`src/rtl/adder_result_buffer.sv`:
```
// Show-ahead FIFO that buffers {cout, sum} results from a ripple-carry adder and
// tracks carry status. Optional saturating overflow counter under ADDER_OVF_COUNT_EN.
module adder_result_buffer #(
  parameter int PROC_SIZE = 16,
  parameter int DEPTH     = 4
) (
  input  logic                     clk,
  input  logic                     rst_n,
  input  logic                     in_valid,
  input  logic [PROC_SIZE-1:0]     in_sum,
  input  logic                     in_cout,
  output logic                     in_ready,
  output logic                     out_valid,
  input  logic                     out_ready,
  output logic [PROC_SIZE:0]       out_data,
  output logic [$clog2(DEPTH):0]   count,
  input  logic                     clear_status,
  output logic                     carry_seen,
  output logic [7:0]               ovf_cnt
);

  localparam int AW = $clog2(DEPTH);
  localparam int CW = AW + 1;
  localparam int DW = PROC_SIZE + 1;
  localparam logic [CW-1:0] FULL_CNT = CW'(DEPTH);

  typedef enum logic [1:0] {
    EMPTY   = 2'd0,
    PARTIAL = 2'd1,
    FULL    = 2'd2
  } state_t;

  logic [DW-1:0] mem [DEPTH];

  state_t        state_reg, state_next;
  logic          run_reg;
  logic [AW-1:0] wr_ptr_reg, wr_ptr_next;
  logic [AW-1:0] rd_ptr_reg, rd_ptr_next;
  logic [CW-1:0] count_reg, count_next;
  logic [DW-1:0] out_data_reg, head_next;
  logic          carry_reg, carry_next;
  logic          push, pop;
  logic [DW-1:0] in_entry;

  // Handshake flags come straight from registers; run_reg keeps in_ready low
  // until the first clock edge after reset is released.
  assign in_ready  = run_reg && (state_reg != FULL);
  assign out_valid = (state_reg != EMPTY);
  assign out_data  = out_data_reg;
  assign count     = count_reg;
  assign carry_seen = carry_reg;

  assign in_entry = {in_cout, in_sum};
  assign push     = in_valid && in_ready;
  assign pop      = out_valid && out_ready;

  always_comb begin
    count_next = count_reg;
    if (push && !pop) begin
      count_next = count_reg + CW'(1);
    end else if (pop && !push) begin
      count_next = count_reg - CW'(1);
    end

    wr_ptr_next = push ? wr_ptr_reg + AW'(1) : wr_ptr_reg;
    rd_ptr_next = pop  ? rd_ptr_reg + AW'(1) : rd_ptr_reg;

    if (count_next == '0) begin
      state_next = EMPTY;
    end else if (count_next == FULL_CNT) begin
      state_next = FULL;
    end else begin
      state_next = PARTIAL;
    end
  end

  // Next head: if no older entry survives this cycle, the new head is the one
  // being written now, so bypass the array; otherwise read the next slot.
  always_comb begin
    head_next = out_data_reg;
    if (count_next != '0) begin
      if (count_reg == CW'(pop)) begin
        head_next = in_entry;
      end else begin
        head_next = mem[rd_ptr_next];
      end
    end
  end

  always_comb begin
    carry_next = carry_reg;
    if (push && in_cout) begin
      carry_next = 1'b1;
    end else if (clear_status) begin
      carry_next = 1'b0;
    end
  end

  always_ff @(posedge clk) begin
    if (push) begin
      mem[wr_ptr_reg] <= in_entry;
    end
  end

  always_ff @(posedge clk or negedge rst_n) begin
    if (!rst_n) begin
      state_reg    <= EMPTY;
      run_reg      <= 1'b0;
      wr_ptr_reg   <= '0;
      rd_ptr_reg   <= '0;
      count_reg    <= '0;
      out_data_reg <= '0;
      carry_reg    <= 1'b0;
    end else begin
      state_reg    <= state_next;
      run_reg      <= 1'b1;
      wr_ptr_reg   <= wr_ptr_next;
      rd_ptr_reg   <= rd_ptr_next;
      count_reg    <= count_next;
      out_data_reg <= head_next;
      carry_reg    <= carry_next;
    end
  end

`ifdef ADDER_OVF_COUNT_EN
  logic [7:0] ovf_reg, ovf_next;

  // Clear takes priority over a same-cycle increment; saturates at 255.
  always_comb begin
    ovf_next = ovf_reg;
    if (clear_status) begin
      ovf_next = '0;
    end else if (push && in_cout && (ovf_reg != 8'hFF)) begin
      ovf_next = ovf_reg + 8'd1;
    end
  end

  always_ff @(posedge clk or negedge rst_n) begin
    if (!rst_n) begin
      ovf_reg <= '0;
    end else begin
      ovf_reg <= ovf_next;
    end
  end

  assign ovf_cnt = ovf_reg;
`else
  assign ovf_cnt = '0;
`endif

endmodule
```
`config.mk`:
```
export PLATFORM = ihp-sg13g2
export DESIGN_NAME = adder_result_buffer
export DESIGN_NICKNAME = d
export VERILOG_FILES = /design/src/rtl/adder_result_buffer.sv
export SDC_FILE = /design/constraint.sdc
export NUM_CORES = 1
export LEC_CHECK = 0
export ABC_AREA = 0
export BUFFER_PORTS_ARGS = -buffer_cell sg13g2_buf_2
export CORE_ASPECT_RATIO = 0.9
export CORE_UTILIZATION = 59
export CTS_CLUSTER_DIAMETER = 150
export DETAILED_ROUTE_END_ITERATION = 12
export GPL_TIMING_DRIVEN = 0
export PLACE_DENSITY = 0.84
export SYNTH_ARGS = -nofsm -noshare
export SYNTH_HDL_FRONTEND = slang
export SYNTH_SLANG_ARGS = --single-unit
```
`constraint.sdc`:
```
create_clock -name clk -period 1.6 [get_ports clk]
set_input_delay 0.24 -clock clk [delete_from_list [all_inputs] [get_ports clk]]
set_output_delay 0.24 -clock clk [all_outputs]
set_load 0.01 [all_outputs]
```
# Yosys cells after proc, flatten, opt, wreduce, memory -nomap -nowiden
# Memory sizes are Yosys's and may differ from the RTL's.
# Index checks and enable logic that the tools add are counted.
[op_classes]
n_addsub = 4
n_mul = 0
div = 0
magnitude_cmp = 0
n_eq_ne = 3
shift = 0
n_mux = 10
n_bitwise = 0
n_reduce_logical = 12
[op_table]
columns = ["operator", "n"]
rows = [
  ["$mux 17", 1],
  ["$logic_and 1x1->1", 6],
  ["$mux 2", 3],
  ["$mux 3", 2],
  ["$add 2x1->2 const B", 2],
  ["$mux 1", 4],
  ["$reduce_bool 2->1", 2],
  ["$add 3x1->3 const B", 1],
  ["$eq 3x1->1", 1],
  ["$eq 3x3->1 const B", 1],
  ["$logic_not 3->1", 1],
  ["$reduce_bool 3->1", 1],
  ["$sub 3x1->3 const B", 1],
  ["$logic_not 1->1", 2],
  ["$ne 2x2->1 const B", 1],
]
[word_totals]
register_bits = 28
latch_bits = 0
ram_bits = 68
romBits = 0
out_inout_bits = 31
n_memories = 1
[mem_list]
columns = ["memory", "words", "width", "rd", "rd_ports_with_merged_regs", "write_ports", "line_no", "rtl"]
rows = [
  ["mem", 4, 17, 1, 0, 1, "33", "logic [DW-1:0] mem [DEPTH];"],
]

# Logic depth before layout (Yosys ltp)
[depth]
ltp_word = 10
ltp_mapped = 8
ltp_nobuf = 5

# Least setup slack after synthesis
# OpenSTA, ideal clock, no wires.
[synth_path]
path_kind = "register to register"
startpoint = "register rd_ptr_reg[1]"
endpoint = "register out_data_reg[10] (netlist: out_data[10])"
setup_ns = 0.122
t_arrival_ns = 1.176
path_slack_ns = 0.302
path_stages_with_launch = 6
n_path_buf = 2
cell_sequence = "dfrbpq_1 buf_4 buf_1 mux4_1 mux2_1 mux2_1"
[synth_via]
elab_chain_len = 4
[synth_rtl]
columns = ["element", "line_no", "rtl"]
rows = [
  ["from (decl)", "38", "logic [AW-1:0] rd_ptr_reg, rd_ptr_next;"],
  ["from (signal assigned)", "118", "rd_ptr_reg <= rd_ptr_next;"],
  ["$add 2x1->2", "66", "rd_ptr_next = pop ? rd_ptr_reg + AW'(1) : rd_ptr_reg;"],
  ["$mux 2 (*)", "66", ""],
  ["$mem_v2 4x17 (*)", "n/a", ""],
  ["$mux 17 (*)", "82", "if (count_reg == CW'(pop)) begin"],
  ["to (signal assigned)", "120", "out_data_reg <= head_next;"],
  ["to (decl)", "40", "logic [DW-1:0] out_data_reg, head_next;"],
]
# Every way passes the cells marked *; elsewhere a longest branch is shown, timed or not.
# A chain may end at the register's enable or synchronous reset.

# Worst setup path after layout
[layout_path]
startpoint = "register rd_ptr_reg[0]"
endpoint = "register out_data_reg[7] (netlist: out_data[7])"
# The elaborated chain is that of the path after synthesis.

==> results by group <==
Timing
  – Hold slack: 0.117 ns
  – Setup Skew: 0.00503 ns
  – Slew HR: 88.5%
  – Setup tns final: 0 ns
  – Slew @ Worst Pin: 0.288 ns
  – Final Max Slew Viols: 0
  – Max-fanout violation count: 1
  – Final setup fails: 0
  – Final hold vios: 0
  – Min Tclk post-route: 1.53 ns
  – Fin crit share: 95.9%
  – Max Fclk: 0.652 GHz

Setup path
  – Critical Path AT: 1.75 ns
  – Worst setup SP type: register
  – Crit path required time: 1.82 ns
  – Crit Path Max Fanout: 8
  – Critical setup path kind: reg2reg
  – CP endpoint kind: register

Power
  – Switching share of power: 23.4%
  – Max rail drop VDD: 10.3 mV
  – Clock share of power: 11.9%
  – Combinational share of power: 39.1%
  – PD cells: 1030 nW/µm²
  – Leak pwr: 335 nW
  – Sequential share of power: 49.0%
  – Power after layout: 11.1 mW
  – Int Power: 8.49 mW
  – Sw power: 2.60 mW

Layout
  – Ant diodes: 0
  – Fin nets: 542
  – Syn-to-layout area delta: 17.0%
  – Most frequent cells in the layout: 171 x mux2_1, 96 x dfrbpq_1, 69 x tiehi
  – Share of cells above drive strength 1: 18.0%
  – Max reg flops: 68
  – Commonest non-fill, non-tap cell in the layout: mux2_1

Yosys
  – Largest family of logic cells by synthesized area: multiplexers
  – Post-synthesis mux area share: 40.7%
  – Syn avg cell area: 25.6 µm²
  – Simple-gate area share of the yosys netlist: 2.13%
  – Netlist cell types: 26
  – Compound-cell area share of the yosys netlist: 0.590%
  – Post-synth top area share: 51.0%
  – Post-Syn Area: 9210 µm²
  – YS warnings: 1
  – Synthesized instance count: 360
  – Xor/xnor share of the synthesized area: 1.26%
  – Post-synthesis register bit count: 96
  – Post-synthesis sequential area ratio: 51.0%
  – Area leader, netlist: dfrbpq_1
  – Main area contributors after synthesis: dfrbpq_1 51%, mux2_1 34%, mux4_1 7.0%

Placement
  – Gpl congestion: 0.505
  – Port Buffers: 44
  – DP Wirelength: 11800 µm

Die
  – Io pins: 53
  – Die ar.: 25600 µm²
  – Die H: 154 µm
  – Initial core utilization: 62.0%
  – Tapcell Cnt: 0
  – Die W: 167 µm
  – Row cnt: 30
  – Core ar.: 14900 µm²

Global route
  – Initial antenna violation count: 0
  – Largest net degree at the start of global routing: 17
  – GRT overflow: 0
  – Vias in the first global route: 3433
  – First-pass GRT wire length: 24500 µm
  – All-layer global routing usage: 8.56%

Run status
  – Failing checks: max-fanout violations
  – Status: finished, violations left

Clock tree
  – Hold_buf cts: 0
  – CTS tree: built
  – Reg clk slew, reported paths: 0.04 ns
  – CTS root buffer: buf_4
  – H-tree depth: 4
  – Max Buffers Root-to-Sink: 2
  – Latest clock arrival within the worst-skew pair: 0.34 ns
  – Num CTS Buffers: 17
  – Sink Count: 96

Route
  – Drt pass-1 iters: 4
  – Wire per inst: 30.2 µm
  – Final antenna-violating net count: 0
  – Final WL: 15700 µm
  – Via count: 3101
  – # DRC: 0
  – Avg Vias per Cell: 5.99
  – DRT iter0 DRCs: 194

Hold path
  – Worst min-delay path category: in2reg

Run
  – MaxCap Viol Count: 0
-- cell usage after synthesis (all sizes together) --
master and count:
nand3 1, mux2 171, nor2b 2, mux4 17, buf 34, xor2 5, or2 2, nand2 1
dfrbpq 96, and3 1, a221oi 1, tiehi 1, tielo 1, nor2 4, and2 8, nand2b 1
nor4 1, nor3 1, a21oi 1, xnor2 3, o21ai 1, a22oi 2, inv 5
-- layer usage --
metal	wire (µm)	track usage [%]
Metal2	8150	21.1
Metal3	7140	13.9
Metal4	361	0
Metal5	0	0
-- cell type report --
class                      instances  area [µm²]
clock buffer                      17         392
timing repair buffer              66         617
buffer                            34         363
fill                             605        4080
inverter                           5        27.2
multi-input combinational        223        4120
tie                               77         559
sequential                        96        4700
-- through the flow --
stage	worst slack [ns]	instances	util, %	instance area [µm²]
after floorplan	0.302	435	-	9760
after global placement	0.123	479	68.4	10200
after detailed placement	-0.324	500	69.4	10300
after CTS	0.00724	517	72.1	10700
after global routing	-0.00332	518	72.6	10800
final	0.0663	518	72.6	10800
-- final timing paths --
kind | slack (ns) | cells past startpoint | to | start
max reg2reg | 0.07 | 7 | out_data[7]$_DFFE_PN0P_ | rd_ptr_reg[0]$_DFF_PN0_
min reg2reg | 0.31 | 1 | wr_ptr_reg[0]$_DFFE_PN0P_ | wr_ptr_reg[0]$_DFFE_PN0P_
max in group asynchronous | 0.66 | 4 | count[1]$_DFF_PN0_ | rst_n
min in group asynchronous | 0.32 | 2 | out_data[9]$_DFFE_PN0P_ | rst_n
min | 0.12 | 4 | carry_seen$_DFFE_PN0P_ | clear_status
max | 0.07 | 7 | out_data[7]$_DFFE_PN0P_ | rd_ptr_reg[0]$_DFF_PN0_
-- critical path: stages, from the launching register on --
cell and delay (ns):
dfrbpq_1 0.17, buf_1 0.12, buf_1 0.18, buf_1 0.29
mux2_1 0.23, mux4_1 0.19, mux2_1 0.13, mux2_1 0.12
-- power groups by stage --
stage | clock network [mW] | logic, mW | registers, mW
global route | 1.42 | 4.65 | 5.54
global placement | 0 | 4.06 | 5.42
CTS | 1.34 | 4.31 | 5.44
floorplan | 0 | 3.37 | 5.35
finish | 1.32 | 4.33 | 5.44
detailed placement | 0 | 4.28 | 5.47
-- cell families after synthesis --
logic type                after synthesis
AOI/OAI and AO/OA                       5
xor gates and xnor gates                8
buffers and inverters                  39
DFF                                    96
muxes                                 188
other                                   2
and+or+nand+nor                        22
-- repair_timing --
item	in CTS	in global routing
pin swaps	0	1
cloned	0	0
gates resized for setup	8	14
setup buffers	0	1
endpoints found under the setup margin	23	42
(Power assumes the default switching activity.)
